File: config.mk
export PLATFORM = ihp-sg13g2
export DESIGN_NAME = ob_mk_queue
export DESIGN_NICKNAME = d
export VERILOG_FILES = /design/src/rtl/ob_pkg.sv /design/src/rtl/ob_mk_queue_fifo.sv /design/src/rtl/ob_mk_queue.sv
export SDC_FILE = /design/constraint.sdc
export NUM_CORES = 1
export LEC_CHECK = 0
export ABC_AREA = 1
export BUFFER_PORTS_ARGS = -buffer_cell sg13g2_buf_2
export CORE_MARGIN = 30
export CORE_UTILIZATION = 35
export DETAILED_ROUTE_END_ITERATION = 10
export MAX_ROUTING_LAYER = Metal4
export PLACE_DENSITY_LB_ADDON = 0.1
export SYNTH_ARGS = -nofsm -noshare
export SYNTH_HDL_FRONTEND = slang
export SYNTH_SLANG_ARGS = --single-unit
export TNS_END_PERCENT = 20
File: constraint.sdc
create_clock -name clk -period 3.88 [get_ports clk]
set_clock_uncertainty 0.2 [all_clocks]
set_input_delay 0.776 -clock clk [delete_from_list [all_inputs] [get_ports clk]]
set_output_delay 0.776 -clock clk [all_outputs]
set_load 0.05 [all_outputs]
File: src/rtl/ob_pkg.sv
// ob_pkg: order-book shared types and the market-order queue depth.
package ob_pkg;
  localparam int UID_W = 16;
  localparam int PRICE_W = 16;
  localparam int QTY_W = 16;
  localparam int MK_QUEUE_N = 8;
  typedef logic [UID_W-1:0] uid_t;
  typedef logic [PRICE_W-1:0] price_t;
  typedef logic [QTY_W-1:0] quantity_t;
  typedef struct packed {
    uid_t      uid;
    price_t    price;
    quantity_t quantity;
  } table_t;
endpackage

File: src/rtl/ob_mk_queue_fifo.sv
// ob_mk_queue_fifo: D-entry backing FIFO behind the head register; pointers wrap modulo D by compare.
// Ports: wr_en_i/wr_data_i write, rd_en_i advances the read pointer, rd_data_o shows the oldest entry, count_o is occupancy.
module ob_mk_queue_fifo
  import ob_pkg::*;
#(
  parameter int D = 7,
  parameter int PW = (D > 1) ? $clog2(D) : 1,
  parameter int CW = $clog2(D + 1)
) (
  input  logic          clk,
  input  logic          rst,
  input  logic          wr_en_i,
  input  table_t        wr_data_i,
  input  logic          rd_en_i,
  output table_t        rd_data_o,
  output logic [CW-1:0] count_o
);
  logic [PW-1:0] wr_ptr_q, wr_ptr_d, rd_ptr_q, rd_ptr_d;
  logic [CW-1:0] count_q, count_d;
  table_t mem_q [D];
  always_comb begin
    wr_ptr_d = wr_en_i ? ((wr_ptr_q == PW'(D - 1)) ? '0 : wr_ptr_q + PW'(1)) : wr_ptr_q;
    rd_ptr_d = rd_en_i ? ((rd_ptr_q == PW'(D - 1)) ? '0 : rd_ptr_q + PW'(1)) : rd_ptr_q;
    count_d  = count_q + CW'(wr_en_i) - CW'(rd_en_i);
  end
  always_ff @(posedge clk or posedge rst) begin
    if (rst) begin
      wr_ptr_q <= '0;
      rd_ptr_q <= '0;
      count_q  <= '0;
    end else begin
      wr_ptr_q <= wr_ptr_d;
      rd_ptr_q <= rd_ptr_d;
      count_q  <= count_d;
    end
  end
  always_ff @(posedge clk) begin
    if (wr_en_i) mem_q[wr_ptr_q] <= wr_data_i;
  end
  assign rd_data_o = mem_q[rd_ptr_q];
  assign count_o   = count_q;
endmodule

File: src/rtl/ob_mk_queue.sv
// ob_mk_queue: market-order queue for one book side with a registered head entry and trade retire/update path.
// Ports: push_vld/push_data/push_rdy enqueue; pop retires head; upd_vld/upd_quantity rewrite head quantity;
// head_r/empty_r/full_r/count_r/err_r are registered status, err_r is sticky until rst.
module ob_mk_queue
  import ob_pkg::*;
#(
  parameter int N = MK_QUEUE_N,
  parameter int W_CNT = $clog2(N + 1)
) (
  input  logic             clk,
  input  logic             rst,
  input  logic             push_vld,
  input  table_t           push_data,
  output logic             push_rdy,
  input  logic             pop,
  input  logic             upd_vld,
  input  quantity_t        upd_quantity,
  output table_t           head_r,
  output logic             empty_r,
  output logic             full_r,
  output logic [W_CNT-1:0] count_r,
  output logic             err_r
);
  localparam int FCW = $clog2(N);
  table_t head_q, head_d, fifo_rd_data;
  logic [W_CNT-1:0] count_q, count_d;
  logic [FCW-1:0] fifo_cnt;
  logic empty_q, full_q, err_q, err_d;
  logic do_pop, do_upd, push_ok, fifo_wr, fifo_rd;
  // A zero-quantity update is a full consumption, so it retires like pop.
  assign do_pop  = (pop | (upd_vld & (upd_quantity == '0))) & ~empty_q;
  assign do_upd  = upd_vld & ~pop & (upd_quantity != '0) & ~empty_q;
  assign push_ok = push_vld & (~full_q | do_pop);
  always_comb begin
    head_d  = head_q;
    count_d = count_q;
    fifo_wr = 1'b0;
    fifo_rd = 1'b0;
    if (push_ok && !do_pop) begin
      if (empty_q) head_d = push_data;
      else fifo_wr = 1'b1;
      count_d = count_q + W_CNT'(1);
    end else if (do_pop && !push_ok) begin
      if (fifo_cnt != '0) begin
        head_d  = fifo_rd_data;
        fifo_rd = 1'b1;
      end
      count_d = count_q - W_CNT'(1);
    end else if (do_pop && push_ok) begin
      if (count_q == W_CNT'(1)) head_d = push_data;
      else begin
        head_d  = fifo_rd_data;
        fifo_rd = 1'b1;
        fifo_wr = 1'b1;
      end
    end
    if (do_upd) head_d.quantity = upd_quantity;
    err_d = err_q | (pop & upd_vld) | ((pop | upd_vld) & empty_q) | (push_vld & full_q & ~do_pop);
  end
  always_ff @(posedge clk or posedge rst) begin
    if (rst) begin
      head_q  <= '0;
      count_q <= '0;
      empty_q <= 1'b1;
      full_q  <= 1'b0;
      err_q   <= 1'b0;
    end else begin
      head_q  <= head_d;
      count_q <= count_d;
      empty_q <= count_d == '0;
      full_q  <= count_d == W_CNT'(N);
      err_q   <= err_d;
    end
  end
  ob_mk_queue_fifo #(.D(N - 1)) u_fifo (
    .clk       (clk),
    .rst       (rst),
    .wr_en_i   (fifo_wr),
    .wr_data_i (push_data),
    .rd_en_i   (fifo_rd),
    .rd_data_o (fifo_rd_data),
    .count_o   (fifo_cnt)
  );
  assign head_r   = head_q;
  assign count_r  = count_q;
  assign empty_r  = empty_q;
  assign full_r   = full_q;
  assign err_r    = err_q;
  assign push_rdy = ~full_q;
endmodule

File: ihp-sg13g2_excerpts/config.mk
# Excerpt of ihp-sg13g2/config.mk
# A value set with ?= is a default, which the design's own settings replace.
export DONT_USE_CELLS += \
sg13g2_lgcp_1 \
sg13g2_sighold \
sg13g2_slgcp_1 \
sg13g2_dfrbp_2
export IO_PLACER_V ?= Metal2
export IO_PLACER_H ?= Metal3
export MIN_ROUTING_LAYER    ?= Metal2
export MAX_ROUTING_LAYER    ?= Metal5
File: ihp-sg13g2_excerpts/tech.lef
# Excerpt of ihp-sg13g2/lef/sg13g2_tech.lef
LAYER Metal2
  TYPE ROUTING ;
  DIRECTION VERTICAL ;
  PITCH 0.48 ;
  WIDTH 0.20 ;
END Metal2
LAYER Metal3
  TYPE ROUTING ;
  DIRECTION HORIZONTAL ;
  PITCH 0.42 ;
  WIDTH 0.20 ;
END Metal3
LAYER Metal4
  TYPE ROUTING ;
  DIRECTION VERTICAL ;
  PITCH 0.48 ;
  WIDTH 0.20 ;
END Metal4
LAYER Metal5
  TYPE ROUTING ;
  DIRECTION HORIZONTAL ;
  PITCH 0.42 ;
  WIDTH 0.20 ;
END Metal5
# Excerpt of ihp-sg13g2/lef/sg13g2_stdcell.lef
SITE CoreSite
  CLASS CORE ;
  SIZE 0.48 BY 3.78 ;
END CoreSite
File: ihp-sg13g2_excerpts/setRC.tcl
# Excerpt of ihp-sg13g2/setRC.tcl
# Resistance in kohm and capacitance in pF, per um of wire. Final timing uses extracted values instead.
set_layer_rc -layer Metal2 -resistance 2.53519E-03 -capacitance 1.69121E-04
set_layer_rc -layer Metal3 -resistance 1.54329E-03 -capacitance 1.82832E-04
set_layer_rc -layer Metal4 -resistance 6.31424E-04 -capacitance 1.66454E-04
set_layer_rc -layer Metal5 -resistance 6.84051E-04 -capacitance 8.57431E-05
set_wire_rc -signal -resistance 2.07259E-03 -capacitance 1.73072E-04
set_wire_rc -clock -resistance 2.48603E-03 -capacitance 1.44812E-04
File: ihp-sg13g2_excerpts/cells.lib
/* Parts of the Liberty data used for synthesis and timing (excerpt, values as in the source).
   Cells: for some kinds of gate, the type with the most instances after synthesis of run 1. Some
   cells of the worst setup path after layout of run 1 are included. Some of that path's arcs have
   their delay table, with only the index points near the path's slews and loads. Further tables are
   examples, with their first few index points only. Everything else is left out. */
/* ihp-sg13g2/lib/sg13g2_stdcell_typ_1p20V_25C.lib */
library (sg13g2_stdcell_typ_1p20V_25C) {
  delay_model : table_lookup;
  capacitive_load_unit (1,pf);
  leakage_power_unit : "1pW";
  time_unit : "1ns";
  voltage_unit : "1V";
  nom_temperature : 25;
  nom_voltage : 1.2;
  operating_conditions (sg13g2_stdcell_typ_1p20V_25C) {
    process : 1;
    temperature : 25;
    voltage : 1.2;
  }
  lu_table_template (TIMING_DELAY_7x7ds1) {
    variable_1 : input_net_transition;
    variable_2 : total_output_net_capacitance;
  }
  power_lut_template (passive_POWER_7x1ds1) {
    variable_1 : input_transition_time;
  }
  cell (sg13g2_a21oi_1) {
    area : 9.072;
    cell_leakage_power : 114.477;
    pin (Y) {
      direction : "output";
      function : "!((A1*A2)+B1)";
      max_capacitance : 0.3;
    }
    pin (A1) {
      direction : "input";
      capacitance : 0.00301392;
      rise_capacitance : 0.00298592;
      fall_capacitance : 0.00304192;
    }
    pin (A2) {
      direction : "input";
      capacitance : 0.00304949;
      rise_capacitance : 0.00309582;
      fall_capacitance : 0.00300316;
    }
    pin (B1) {
      direction : "input";
      capacitance : 0.00287829;
      rise_capacitance : 0.0029488;
      fall_capacitance : 0.00280779;
    }
  }
  cell (sg13g2_buf_1) {
    area : 7.2576;
    pin (X) {
      direction : "output";
      function : "A";
      max_capacitance : 0.3;
      timing () {
        related_pin : "A";
        timing_sense : positive_unate;
        timing_type : combinational;
        cell_fall (TIMING_DELAY_7x7ds1) {
          index_1 ("0.0186, 0.0966, 0.174");
          index_2 ("0.0234, 0.039");
          values ( \
            "0.107891, 0.142774", \
            "0.142136, 0.177085", \
            "0.163464, 0.198522" \
          );
        }
      }
    }
    pin (A) {
      direction : "input";
      capacitance : 0.00226339;
      rise_capacitance : 0.00229273;
      fall_capacitance : 0.00223405;
    }
  }
  cell (sg13g2_dfrbpq_1) {
    area : 48.9888;
    cell_leakage_power : 510.516;
    pin (Q) {
      direction : "output";
      function : "IQ";
      max_capacitance : 0.3;
    }
    pin (CLK) {
      direction : "input";
      capacitance : 0.00276968;
      rise_capacitance : 0.00296935;
      fall_capacitance : 0.00253673;
      internal_power () {
        rise_power (passive_POWER_7x1ds1) {
          index_1 ("0.0186, 0.0966");
          values ( \
            "0.0110468, 0.0106605" \
          );
        }
      }
    }
    pin (D) {
      direction : "input";
      capacitance : 0.00141962;
      rise_capacitance : 0.00140953;
      fall_capacitance : 0.00142972;
    }
    pin (RESET_B) {
      direction : "input";
      capacitance : 0.00508666;
      rise_capacitance : 0.00509659;
      fall_capacitance : 0.00507838;
    }
    ff (IQ,IQN) {
      clear : "RESET_B'";
      clocked_on : "CLK";
      next_state : "D";
    }
  }
  cell (sg13g2_inv_1) {
    area : 5.4432;
    cell_leakage_power : 63.0032;
    pin (Y) {
      direction : "output";
      function : "!(A)";
      max_capacitance : 0.3;
    }
    pin (A) {
      direction : "input";
      capacitance : 0.00286745;
      rise_capacitance : 0.0029192;
      fall_capacitance : 0.00281571;
    }
  }
  cell (sg13g2_nand2_1) {
    area : 7.2576;
    cell_leakage_power : 81.2456;
    pin (Y) {
      direction : "output";
      function : "!(A*B)";
      max_capacitance : 0.3;
    }
    pin (A) {
      direction : "input";
      capacitance : 0.00288593;
      rise_capacitance : 0.00292764;
      fall_capacitance : 0.00284422;
    }
    pin (B) {
      direction : "input";
      capacitance : 0.00297812;
      rise_capacitance : 0.00309603;
      fall_capacitance : 0.0028602;
    }
  }
  cell (sg13g2_nand3_1) {
    area : 9.072;
    pin (Y) {
      direction : "output";
      function : "!(A*B*C)";
      max_capacitance : 0.3;
      timing () {
        related_pin : "A";
        timing_sense : negative_unate;
        timing_type : combinational;
        cell_fall (TIMING_DELAY_7x7ds1) {
          index_1 ("0.0186, 0.0966, 0.174, 0.3294");
          index_2 ("0.001, 0.0234, 0.039, 0.0648");
          values ( \
            "0.0439296, 0.180243, 0.273306, 0.426913", \
            "0.0694206, 0.217081, 0.310674, 0.464647", \
            "0.0856332, 0.252329, 0.347774, 0.502035", \
            "0.108146, 0.311207, 0.416124, 0.575859" \
          );
        }
      }
    }
    pin (A) {
      direction : "input";
      capacitance : 0.00287977;
      rise_capacitance : 0.00291574;
      fall_capacitance : 0.0028438;
    }
    pin (B) {
      direction : "input";
      capacitance : 0.00300949;
      rise_capacitance : 0.00311491;
      fall_capacitance : 0.00290407;
    }
    pin (C) {
      direction : "input";
      capacitance : 0.00297917;
      rise_capacitance : 0.00310025;
      fall_capacitance : 0.00285809;
    }
  }
  cell (sg13g2_nor2b_2) {
    area : 12.7008;
    pin (Y) {
      direction : "output";
      function : "!(A+!B_N)";
      max_capacitance : 0.6;
      timing () {
        related_pin : "B_N";
        timing_sense : positive_unate;
        timing_type : combinational;
        cell_fall (TIMING_DELAY_7x7ds1) {
          index_1 ("0.0966, 0.174");
          index_2 ("0.001, 0.0468");
          values ( \
            "0.10684, 0.167617", \
            "0.131482, 0.193655" \
          );
        }
      }
    }
    pin (A) {
      direction : "input";
      capacitance : 0.00567165;
      rise_capacitance : 0.00582798;
      fall_capacitance : 0.00551533;
    }
    pin (B_N) {
      direction : "input";
      capacitance : 0.00268047;
      rise_capacitance : 0.00272502;
      fall_capacitance : 0.00263592;
    }
  }
  cell (sg13g2_o21ai_1) {
    area : 9.072;
    cell_leakage_power : 126.64;
    pin (Y) {
      direction : "output";
      function : "!((A1+A2)*B1)";
      max_capacitance : 0.3;
      timing () {
        related_pin : "A2";
        timing_sense : negative_unate;
        timing_type : combinational;
        cell_rise (TIMING_DELAY_7x7ds1) {
          index_1 ("0.0966, 0.174, 0.3294");
          index_2 ("0.001, 0.0234");
          values ( \
            "0.0878974, 0.251992", \
            "0.108542, 0.286795", \
            "0.138326, 0.351492" \
          );
        }
      }
    }
    pin (A1) {
      direction : "input";
      capacitance : 0.00337155;
      rise_capacitance : 0.00346418;
      fall_capacitance : 0.00327892;
    }
    pin (A2) {
      direction : "input";
      capacitance : 0.0033406;
      rise_capacitance : 0.00352754;
      fall_capacitance : 0.00315366;
    }
    pin (B1) {
      direction : "input";
      capacitance : 0.00320963;
      rise_capacitance : 0.00329962;
      fall_capacitance : 0.00311964;
    }
  }
}
---- Word-level counts from Yosys, hierarchy flattened ----
Memories as Yosys holds them, arrays and structs flattened.
Index checks and enable logic that the tools add are counted.
W data, S select, Z words.
operators by class
  $add $sub $neg .......................... 6
  equal/unequal tests ..................... 8
  mux-type cells .......................... 21
  bitwise operators ....................... 20
  reduce and logical (&&, ||, !) cells .... 13
operators by type and width
  cell                   count
  $mux W48               6
  $logic_not A16 Y1      1
  $mux W16               1
  $reduce_bool A16 Y1    1
  $and A1 B1 Y1          10
  $mux W1                10
  $mux W4                2
  $add A3 B1 Y3 const B  2
  $eq A3 B3 Y1 const B   2
  $mux W3                2
  $or A1 B1 Y1           6
  $reduce_and A3 Y1      2
  $reduce_bool A3 Y1     2
  $add A4 B1 Y4 const B  1
  $eq A4 B1 Y1 const B   1
  $eq A4 B4 Y1 const B   1
  $logic_not A4 Y1       1
  $ne A4 B3 Y1 const B   1
  $not A1 Y1             4
  $reduce_bool A4 Y1     1
  $sub A4 B1 Y4 const B  1
  $add A3 B1 Y3          1
  $logic_and A1 B1 Y1    3
  $ne A3 B2 Y1 const B   1
  other kinds (4)        5
storage, ports and cells
  register bits after elaboration ......... 64
  memory bits (writable) .................. 336
  input bits .............................. 69
  output and inout bits ................... 56
  logic and storage cells ................. 79
  memories kept ........................... 1
memory list
  memory        words  width  read ports  clocked after Yosys merged registers in  wr ports  line                    text
  u_fifo.mem_q  7      48     1           0                                        1         ob_mk_queue_fifo.sv:20  table_t mem_q [D];

---- Longest topological paths before layout ----
Gate-level depths: netlist of run 1.
  depth in word-level cells ............... 12
  gate-level depth with buffers ........... 17

---- Modules after synthesis ----
Synthesis of run 1 repeated with hierarchy kept, for this count alone.
second synthesis, totals
  cells, all modules ...................... 2191
  area total of the unflattened synthesis .. 36086.6 um^2
modules (own cells, without submodules)
  module            times used  cells each  area an instance (um^2)  seq. area each (um^2)
  ob_mk_queue_fifo  1           1779        30137.1                  16901.1
  ob_mk_queue       1           412         5949.4                   2694.4

---- Worst setup path after synthesis of run 1 ----
OpenSTA, ideal clock, no wires.
  path type ............................... input port to flip-flop
  start point ............................. input upd_quantity[5]
  end point ............................... memory u_fifo.mem_q[3][13] (netlist bit)
  arrival ................................. 1856 ps
  data required time ...................... 3553 ps
  path slack .............................. 1697 ps
  cell stages on the path ................. 14
  cell sequence ........................... nor2_2 > nand2_2 > nor2_2 > nand2_2 > nand2_2 > nand3_1 > nor2b_2 > inv_4 > buf_8 > nand4_1 > buf_8 > buf_16 > buf_16 > o21ai_1
on the way
  longest elaborated chain between the ends .. 12
  elaborated cells on any way between the ends .. 16
  classes of those cells .................. mux: 5; bitwise: 5; reduce/logical: 6
RTL lines
  item                                                     line                                  text
  start: declaration                                       ob_mk_queue.sv:17                     input quantity_t upd_quantity,
  $logic_not A16 Y1 *                                      ob_mk_queue.sv:31                     assign do_pop = (pop | (upd_vld & (upd_quantity == '0))) & ~empty_q;
  $and A1 B1 Y1 *                                          ob_mk_queue.sv:31
  $or A1 B1 Y1 *                                           ob_mk_queue.sv:31
  $and A1 B1 Y1 *                                          ob_mk_queue.sv:31
  $or A1 B1 Y1                                             ob_mk_queue.sv:33                     assign push_ok = push_vld & (~full_q | do_pop);
  $and A1 B1 Y1                                            ob_mk_queue.sv:33
  $logic_and A1 B1 Y1 or $logic_not A1 Y1 (tied branches)  ob_mk_queue.sv:49, ob_mk_queue.sv:43
  $mux W1 or $logic_and A1 B1 Y1 (tied branches)           ob_mk_queue.sv:49, ob_mk_queue.sv:43
  $mux W1                                                  ob_mk_queue.sv:43                     end else if (do_pop && !push_ok) begin
  $mux W1 *                                                ob_mk_queue.sv:39                     if (push_ok && !do_pop) begin
  $mux W1 *                                                ob_mk_queue_fifo.sv:38                if (wr_en_i) mem_q[wr_ptr_q] <= wr_data_i;
  $mux W1 (implied by the code) *                          ob_mk_queue_fifo.sv:38
  end: declaration                                         ob_mk_queue_fifo.sv:20
Every way passes the cells marked *; elsewhere a longest branch is shown, timed or not.

---- Final worst setup path of run 1 ----
  start point ............................. input upd_quantity[8]
  end point ............................... memory u_fifo.mem_q[2][9] (netlist bit)
The elaborated chain is that of the path after synthesis.

---- Use of the excerpt's cells after synthesis of run 1 ----
instances and area
  cell type                      count  area (um^2)
  nand2_1                        407    2953.8
  dfrbpq_1                       400    19595.5
  o21ai_1                        388    3519.9
  inv_1                          114    620.5
  a21oi_1                        108    979.8
  nand3_1                        72     653.2
  buf_1                          55     399.2
  nor2b_2                        1      12.7
  types not in the excerpt (23)  447    5633.6
  total                          1992   34368.2

---- Worst setup path after layout of run 1, arc by arc ----
Extracted parasitics: loads include the wires, and delays are computed at the effective capacitance, not at the whole load.
start of the path
  path type ............................... input port to flip-flop
  input arrival ........................... 0.7760 ns
arc by arc
  cell type  arc       transitions   wire delay to the input (ns)  input transition (ns)  output load (pF)  cell delay (ns)
  buf_2      A -> X    fall -> fall  0.0000                        0.0001                 0.0142            0.0700
  nor2_2     A -> Y    fall -> rise  0.0001                        0.0332                 0.0061            0.0592
  nand2_1    B -> Y    rise -> fall  0.0001                        0.0434                 0.0067            0.0674
  nor2_2     B -> Y    fall -> rise  0.0000                        0.0507                 0.0128            0.0781
  nand2_2    A -> Y    rise -> fall  0.0003                        0.0722                 0.0162            0.0801
  nand2_2    A -> Y    fall -> rise  0.0004                        0.0659                 0.0218            0.0683
  nand3_1    A -> Y    rise -> fall  0.0002                        0.0601                 0.0143            0.1418
  nor2b_2    B_N -> Y  fall -> fall  0.0002                        0.1416                 0.0217            0.1488
  inv_4      A -> Y    fall -> rise  0.0003                        0.0547                 0.0280            0.0464
  buf_1      A -> X    rise -> rise  0.0012                        0.0408                 0.0319            0.1484
  nand3_1    A -> Y    rise -> fall  0.0002                        0.1355                 0.0402            0.3363
  buf_2      A -> X    fall -> fall  0.0009                        0.3458                 0.0385            0.2142
  buf_1      A -> X    fall -> fall  0.0007                        0.0794                 0.0337            0.1573
  buf_1      A -> X    fall -> fall  0.0006                        0.1099                 0.0324            0.1658
  o21ai_1    A2 -> Y   fall -> rise  0.0005                        0.1065                 0.0042            0.1145
at the end point
  arrival ................................. 2.6784 ns
  data required time ...................... 3.8352 ns
  path slack .............................. 1.1569 ns

==> results of run 1 <==
per-stage QoR:
step / hold WS (ps) / worst slack, ps / power [mW] / util, %
3_5_place_dp: 78.6 / 836 / 13.3 / 38.6
6_report: 84.2 / 1160 / 16.9 / 41.6
4_1_cts: 86.7 / 1180 / 17.1 / 41.6
2_1_floorplan: 65.1 / 1580 / 12.0 / -
5_1_grt: 93.7 / 1000 / 17.9 / 41.6
3_3_place_gp: 75.5 / 918 / 13.3 / 38.6
layout make-up:
class,instances,area (um^2)
Fill cell,5991,56600
Multi-Input combinational cell,1321,12000
Sequential cell,400,19600
Inverter,119,664
Clock buffer,65,2950
Timing Repair Buffer,338,2690
Tie cell,336,2440
power by group:
group	switching, mW	internal (mW)
Sequential	0.576	8.09
Combinational	2.89	1.67
Clock	1.26	2.43
state kept, by name, summed over array words and instances (netlist names):
name / flops
u_fifo.mem_q: 336
u_fifo.wr_ptr_q: 3
u_fifo.rd_ptr_q: 3
empty_r: 1
head_r: 48
u_fifo.count_o: 3
err_r: 1
full_r: 1
count_r: 4
final timing paths:
kind                                                start                             to  slack (ps)  cells after the start
setup / recovery                          upd_quantity[8]   u_fifo.mem_q[2][9]$_DFFE_PP_        1160                     15
hold / removal              u_fifo.mem_q[1][25]$_DFFE_PP_  u_fifo.mem_q[1][25]$_DFFE_PP_          80                      2
setup reg to reg           u_fifo.rd_ptr_q[2]$_DFFE_PP0P_         head_r[13]$_DFFE_PP0P_        1520                     12
hold reg to reg             u_fifo.mem_q[1][25]$_DFFE_PP_  u_fifo.mem_q[1][25]$_DFFE_PP_          80                      2
max in group asynchronous                             rst         head_r[15]$_DFFE_PP0P_        2070                      5
min in group asynchronous                             rst         head_r[42]$_DFFE_PP0P_         720                      2
routing by layer:
layer | global-route usage (%) | up-vias | part of all wire (%)
Metal1 | - | 7891 | -
Metal2 | 15.4 | 6750 | 51
Metal3 | 12.0 | 127 | 48
Metal4 | 0.0483 | 0 | 1.2
Metal5 | - | - | 0
synthesized netlist by cell type, drive strengths merged:
cell,count
nand4,4
nor3,2
nor2,22
nand3,72
mux2,43
a21oi,109
inv,119
xor2,2
tiehi,1
nand2,414
a22oi,100
xnor2,4
nand3b,2
buf,151
a221oi,23
dfrbpq,400
nor4,1
o21ai,388
nor2b,9
nand2b,126
cells by family (layout without fill, tap and decap cells):
| family | Yosys count | count (layout) | share of synthesized area, % |
|---|---|---|---|
| AND/OR/NAND/NOR | 652 | 652 | 15.2 |
| AO/OA/AOI/OAI | 620 | 620 | 17.3 |
| flip-flops | 400 | 400 | 57.0 |
| buffers and inverters | 270 | 522 | 8.01 |
| multiplexers | 43 | 43 | 2.27 |
| XOR/XNOR | 6 | 6 | 0.253 |
| other | 1 | 336 | 0.0211 |
worst max-delay path: stages:
cell	delay (ps)
buf_2	70
nor2_2	60
nand2_1	70
nor2_2	80
nand2_2	80
nand2_2	70
nand3_1	140
nor2b_2	150
inv_4	50
buf_1	150
nand3_1	340
buf_2	210
buf_1	160
buf_1	170
o21ai_1	110
==> out/metrics.yaml, run 1 <==
clocking:
  cts_hold_buffers: 0
  clk_pin_slew_ps: 20
  htree_levels: 3
  insertion_delay_ps: 290
  cts.repair.resized: 0
  cts_root_buf: "buf_16"
  cts.sinks: 400
  cts_buffers: 59
  cts_setup_buffers: 0
  cts_tree: "done"
  clockBufferDepth: 3
logic_synthesis:
  netlist.area_leader.share_pct: 57.0
  synth.area.top_cells: "dfrbpq_1, o21ai_1, nand2_1"
  syn_inst: 1992
  ys_types: 31
  ys_seq_area_share_pct: 57.0
  avgSynthCellArea_um2: 17.3
  yosysWarnings: 1
  yosysTopAreaCell: "dfrbpq_1"
  syn_area_um2: 34400
  ys_ff_latch: 400
setup_path:
  crit_path_end_kind: "flop"
  worstPathRequired_ps: 3840
  cp_max_fo: 8
  start_kind: "primary input"
  path_class: "primary input to flop"
  worstPathArrival_ps: 2680
floorplanning:
  rows: 82
  die_x_um: 373
  tap_cells: 0
  num_io_pins: 125
  start_util_pct: 35.4
  dieArea_um2: 139000
  die_height_um: 373
  core_area_um2: 97000
sta:
  final-setup-viol-count: 0
  hold_viol: 0
  fin_tns_setup_ps: 0
  slew_headroom_pct: 76.4
  fmax_mhz: 367
  drv_fanout: 0
  grt_setup_unrepaired: "no"
  slew_viol_final: 0
  worst_pin_slew_ps: 593
  timing.final.crit_share_pct: 70.2
  min_period_ps: 2720
cells_and_area:
  fin_nets: 2644
  area_growth_pct: 17.4
  stdcell_count: 2579
  stdcell_area_um2: 40400
  drive_gt1_share_pct: 8.53
  final_common_cell: "nand2_1"
  mostFrequentLayoutCells: "nand2_1, dfrbpq_1, o21ai_1, tiehi, buf_1"
  antennaDiodeCount: 0
route:
  wl_metal2_mm: 37.5
  via_count: 14800
  wl_metal4_um: 900
  initialDrtViolationCount: 561
  drtPass1Iterations: 4
  wire_per_inst_um: 28.6
  drcViolationCount: 0
  avgViaCountPerCell: 5.73
  drt_wl_total_mm: 73.7
  metal3_length_mm: 35.3
  ant_nets: 0
flow_run:
  max_cap_violations: 0
status:
  outcome: "finished clean"
placement:
  placed_area_um2: 37400
  gp_congestion: 0.626
  port_buffers: 124
  dp_hpwl_mm: 56.2
  dp_cells: 2514
global_routing:
  overflow: 0
  antenna_found_initial: 0
  grt_pass1_wl_mm: 110
  grt.total_usage_pct: 9.38
  grt_start_max_net_pins: 9
  first_global_vias: 15500
power_and_ir_drop:
  peakVddDrop_v: 0.00767
  powerDensity_nw_per_um2: 419
  leakagePower_nw: 3740
worst_hold_path:
  worstHoldPathType: "flop to flop"
Power figures use the tool's default switching activity.
==> run 2, diff against run 1 <==
clock period = 2.8 ns   (was 3.88 ns; I/O delays follow)
==> out/metrics.yaml, run 2 (synthesis gave the netlist of run 1 again) <==
sta:
  drv_fanout: 0  # unchanged
  final-setup-viol-count: 0  # unchanged
  fmax_mhz: 451
  worst_pin_slew_ps: 501  # was 593 ps
  whs_ps: 83.6  # was 84.2 ps
  hold_viol: 0  # unchanged
  slew_headroom_pct: 80.0  # was 76.4%
  grt_setup_unrepaired: "no"  # unchanged
  timing.final.crit_share_pct: 79.3
  slew_viol_final: 0  # unchanged
  min_period_ps: 2220
  fin_tns_setup_ps: 0  # unchanged
clocking:
  cts.sinks: 400  # unchanged
  clockBufferDepth: 3  # unchanged
  cts_setup_buffers: 0  # unchanged
  cts_buffers: 59  # unchanged
  htree_levels: 3  # unchanged
  cts_root_buf: "buf_16"  # unchanged
  clk_pin_slew_ps: 20  # about the same
  cts_tree: "done"  # unchanged
  cts_hold_buffers: 0  # unchanged
  insertion_delay_ps: 290  # about the same
  cts.repair.resized: 0  # unchanged
worst_hold_path:
  worstHoldPathType: "flop to flop"  # unchanged
global_routing:
  grt.total_usage_pct: 9.36  # was 9.38%
  antenna_found_initial: 0  # unchanged
  grt_pass1_wl_mm: 110  # about the same
  overflow: 0  # unchanged
  first_global_vias: 15700  # was 15,500
  grt_start_max_net_pins: 9  # unchanged
setup_path:
  worstPathArrival_ps: 2170  # was 2680 ps
  worstPathRequired_ps: 2750  # was 3840 ps
  crit_path_end_kind: "flop"  # unchanged
  cp_max_fo: 8  # unchanged
  start_kind: "primary input"  # unchanged
  crit_chain: "buf_2 -> nor2_2 -> nand2_1 -> nor2_2 -> nand2_2 -> nand2_2 -> nand3_1 -> nor2b_2 -> inv_4 -> buf_1 -> nand4_1 -> buf_1 -> buf_1 -> o21ai_1"  # was buf_2 -> nor2_2 -> nand2_1 -> nor2_2 -> nand2_2 -> nand2_2 -> nand3_1 -> nor2b_2 -> inv_4 -> buf_1 -> nand3_1 -> buf_2 -> buf_1 -> buf_1 -> o21ai_1
  path_class: "primary input to flop"  # unchanged
  slowest_delay_ps: 240  # was 340 ps
  path_buf_inv: 5  # was 6
  cp_top_family: "simple AND/OR/NAND/NOR gates"  # unchanged
  cpMaxStageDelayCell: "buf_1"  # was nand3_1
  cpMostUsedCell: "buf_1"  # unchanged
cells_and_area:
  mostFrequentLayoutCells: "nand2_1, dfrbpq_1, o21ai_1, tiehi, buf_1"  # unchanged
  largest_register_ffs: 336  # unchanged
  fin_nets: 2672  # was 2,644
  final_common_cell: "nand2_1"  # unchanged
  top_register: "u_fifo.mem_q"  # unchanged
  antennaDiodeCount: 0  # unchanged
  seq_area_um2: 19600  # unchanged
  drive_gt1_share_pct: 9.32  # was 8.53%
  multiInputGateArea_um2: 12000  # unchanged
  area_growth_pct: 18.4  # was 17.4%
  fill_cells: 6070  # was 5,991
power_and_ir_drop:
  p_comb_share_pct: 27.2  # was 26.9%
  power_switching_mw: 6.56  # was 4.73 mW
  powerDensity_nw_per_um2: 578  # was 419 nW/um^2
  pwr-share-clk_pct: 21.8  # about the same
  internal_power_mw: 17.0  # was 12.2 mW
  peakVddDrop_v: 0.0137  # was 0.00767 V
  leakagePower_nw: 3720  # was 3740 nW
  seq_power_share_pct: 51.0  # was 51.2%
  switching_share_pct: 27.9  # about the same
route:
  drt_wl_total_mm: 73.6  # was 73.7 mm
  avgViaCountPerCell: 5.71  # was 5.73
  initialDrtViolationCount: 509  # was 561
  drtPass1Iterations: 5  # was 4
  wire_per_inst_um: 28.2  # was 28.6 um
  ant_nets: 0  # unchanged
  via_count: 14900  # was 14,800
  drcViolationCount: 0  # unchanged
floorplanning:
  die_x_um: 373  # unchanged
  tap_cells: 0  # unchanged
  num_io_pins: 125  # unchanged
  core_area_um2: 97000  # unchanged
  die_height_um: 373  # unchanged
  rows: 82  # unchanged
  dieArea_um2: 139000  # unchanged
  start_util_pct: 35.4  # unchanged
placement:
  dp_hpwl_mm: 56.0  # was 56.2 mm
  port_buffers: 124  # unchanged
  gp_congestion: 0.630  # was 0.626
flow_run:
  max_cap_violations: 0  # unchanged
status:
  outcome: "finished clean"  # unchanged
-- run 2: cell count changes in the layout (fill, tap and decap cells not counted) --
cell / before / now
buf_2: 129 / 143
buf_8: 0 / 5
buf_1: 208 / 213
buf_4: 1 / 5
-- run 2: metal layers --
metal	global-route usage [%]	wire (um)	up-vias
Metal5	-	0	-
Metal1	-	-	7961
Metal2	15.3	37100	6821
Metal3	12.1	35800	101
Metal4	0.0121	711	0
-- run 2: worst paths after layout --
path / from / endpoint / slack (ps) / cells past startpoint
max in group asynchronous: rst / head_r[17]$_DFFE_PP0P_ / 1210 / 4
max reg2reg: u_fifo.rd_ptr_q[0]$_DFFE_PP0P_ / head_r[6]$_DFFE_PP0P_ / 730 / 11
min: u_fifo.mem_q[1][24]$_DFFE_PP_ / u_fifo.mem_q[1][24]$_DFFE_PP_ / 80 / 2
min reg2reg: u_fifo.mem_q[1][24]$_DFFE_PP_ / u_fifo.mem_q[1][24]$_DFFE_PP_ / 80 / 2
min in group asynchronous: rst / head_r[45]$_DFFE_PP0P_ / 740 / 2
max: upd_quantity[12] / u_fifo.mem_q[3][21]$_DFFE_PP_ / 580 / 14
-- run 2: area by class of cell --
type                    instances  area share [%]
flip-flops and latches        400            48.2
clock buffers                  65            7.25
repair buffers                366            7.45
multi-input cells            1321            29.5
tie cells                     336            5.99
inverters                     119            1.63
-- run 2: power groups by stage --
| stage | sequential (mW) | combinational (mW) | clock, mW |
|---|---|---|---|
| floorplan | 12.4 | 4.23 | 0 |
| global placement | 12.0 | 6.43 | 0 |
| detailed placement | 12.1 | 6.49 | 0 |
| CTS | 12.0 | 6.53 | 5.19 |
| global route | 12.2 | 7.24 | 5.40 |
| finish | 12.0 | 6.41 | 5.12 |
-- run 2: metrics by stage --
stage                     instance area (um^2)  util [%]  setup WS, ps  power, mW  instances
after floorplan                          36800         -           711       16.7       2327
after global placement                   37700      38.9           139       18.5       2542
final                                    40700      42.0           580       23.5       2607
after global routing                     40700      42.0           365       24.8       2607
after CTS                                40700      42.0           500       23.7       2607
after detailed placement                 37700      38.9           160       18.6       2542
-- run 2: worst reg2reg max path: cells and delay by family (launching register included) --
kind / cells / stage delay (ps)
flip-flops: 1 / 230
buffers and inverters: 4 / 810
AND/OR/NAND/NOR: 1 / 130
AO/OA/AOI/OAI: 6 / 580
==> run 3, diff against run 2 <==
clock period = 2 ns   (was 2.8 ns; I/O delays follow)
==> out/metrics.yaml, run 3 (synthesis gave the netlist of run 1 again) <==
floorplanning:
  start_util_pct: 35.4  # unchanged
  rows: 82  # unchanged
  num_io_pins: 125  # unchanged
  die_height_um: 373  # unchanged
  tap_cells: 0  # unchanged
  die_x_um: 373  # unchanged
  core_area_um2: 97000  # unchanged
  dieArea_um2: 139000  # unchanged
power_and_ir_drop:
  power_mw: 33.9  # was 23.5 mW
  peakVddDrop_v: 0.0151  # was 0.0137 V
  powerDensity_nw_per_um2: 792  # was 578 nW/um^2
  leakagePower_nw: 3640  # was 3720 nW
setup_path:
  cp_max_fo: 8  # unchanged
  worstPathArrival_ps: 1730  # was 2170 ps
  path_class: "primary input to flop"  # unchanged
  worstPathRequired_ps: 1950  # was 2750 ps
  crit_path_end_kind: "flop"  # unchanged
  start_kind: "primary input"  # unchanged
cells_and_area:
  mostFrequentLayoutCells: "nand2_1, dfrbpq_1, o21ai_1, tiehi, buf_2"  # was nand2_1, dfrbpq_1, o21ai_1, tiehi, buf_1
  final_common_cell: "nand2_1"  # unchanged
  fin_nets: 2727  # was 2,672
  antennaDiodeCount: 0  # unchanged
  area_growth_pct: 24.7  # was 18.4%
  final_util_pct: 44.2  # was 42.0%
  drive_gt1_share_pct: 14.4  # was 9.32%
  largest_register_ffs: 336  # unchanged
  top_register: "u_fifo.mem_q"  # unchanged
global_routing:
  antenna_found_initial: 0  # unchanged
  overflow: 0  # unchanged
  grt.total_usage_pct: 9.39  # was 9.36%
  first_global_vias: 16000  # was 15,700
  grt_start_max_net_pins: 9  # unchanged
  grt_pass1_wl_mm: 111  # was 110 mm
sta:
  fmax_mhz: 562
  grt_setup_unrepaired: "no"  # unchanged
  timing.final.crit_share_pct: 88.9
  hold_viol: 0  # unchanged
  min_period_ps: 1780
  drv_fanout: 0  # unchanged
  final-setup-viol-count: 0  # unchanged
  slew_viol_final: 0  # unchanged
  slew_headroom_pct: 87.5  # was 80.0%
  worst_pin_slew_ps: 315  # was 501 ps
  whs_ps: 82.5  # was 83.6 ps
route:
  via_count: 15000  # was 14,900
  ant_nets: 0  # unchanged
  drtPass1Iterations: 4  # was 5
  wire_per_inst_um: 27.5  # was 28.2 um
  avgViaCountPerCell: 5.65  # was 5.71
  drcViolationCount: 0  # unchanged
  initialDrtViolationCount: 533  # was 509
  drt_wl_total_mm: 73.3  # was 73.6 mm
worst_hold_path:
  worstHoldPathType: "flop to flop"  # unchanged
placement:
  port_buffers: 124  # unchanged
  dp_hpwl_mm: 56.6  # was 56.0 mm
  gp_congestion: 0.632  # was 0.630
clocking:
  cts_root_buf: "buf_16"  # unchanged
  clockBufferDepth: 3  # unchanged
  insertion_delay_ps: 290  # about the same
  cts.sinks: 400  # unchanged
  htree_levels: 3  # unchanged
  cts_buffers: 59  # unchanged
  cts_setup_buffers: 0  # unchanged
  clk_pin_slew_ps: 20  # about the same
  cts_tree: "done"  # unchanged
flow_run:
  max_cap_violations: 0  # unchanged
status:
  outcome: "finished clean"  # unchanged
run 3: cell count changes in the layout (fill, tap and decap cells not counted), sizes merged:
cell / delta
buf: +55
run 3: cell type report:
class,count,area (um^2)
inverter,119,666
fill,5908,54200
sequential,400,19600
multi-input combinational,1321,12000
timing repair buffer,421,5190
clock buffer,65,2950
tie,336,2440
run 3: per-layer routing:
metal / global-route usage, % / up-vias / routed length [um]
Metal1: - / 8068 / -
Metal2: 15.4 / 6839 / 37700
Metal3: 12.1 / 124 / 34900
Metal4: 0.0393 / 0 / 704
Metal5: - / - / 0
run 3: where the power goes:
part / internal, mW / switching [mW] / total, mW
Sequential: 15.7 / 1.14 / 16.8
Combinational: 4.22 / 5.73 / 9.95
Clock: 4.72 / 2.43 / 7.15
run 3: critical path, cell delays in order:
cell and delay (ps):
buf_2 70, nor2_2 60, nand2_1 80, nor2_2 60
nand2_2 80, nand2_2 60, nand3_1 100, nor2b_2 130
inv_4 50, nand4_1 150, buf_2 170, buf_8 110
buf_1 100, o21ai_1 100
run 3: per-stage QoR:
step	cells	TNS (ps)	instance area, um^2	setup slack [ps]
after global placement	2597	-5980	39900	-99.8
after floorplan	2327	0	36800	71.2
after detailed placement	2597	-4800	39900	-111
after CTS	2662	0	42800	27.9
after global routing	2662	0	42900	17.6
final	2662	0	42900	222
run 3: repair_timing:
item                       CTS  global route
hold buffers                 0             0
setup endpoints to repair    0            10
gates resized for setup      0             3
run 3: final timing paths:
| kind | start | end | slack [ps] | cells after the start |
|---|---|---|---|---|
| max | upd_quantity[0] | u_fifo.mem_q[6][47]$_DFFE_PP_ | 220 | 14 |
| min | u_fifo.mem_q[0][10]$_DFFE_PP_ | u_fifo.mem_q[0][10]$_DFFE_PP_ | 80 | 2 |
| max reg2reg | count_r[0]$_DFF_PP0_ | u_fifo.mem_q[6][47]$_DFFE_PP_ | 220 | 12 |
| min reg2reg | u_fifo.mem_q[0][10]$_DFFE_PP_ | u_fifo.mem_q[0][10]$_DFFE_PP_ | 80 | 2 |
| max in group asynchronous | rst | head_r[23]$_DFFE_PP0P_ | 930 | 5 |
| min in group asynchronous | rst | u_fifo.wr_ptr_q[2]$_DFFE_PP0P_ | 270 | 3 |
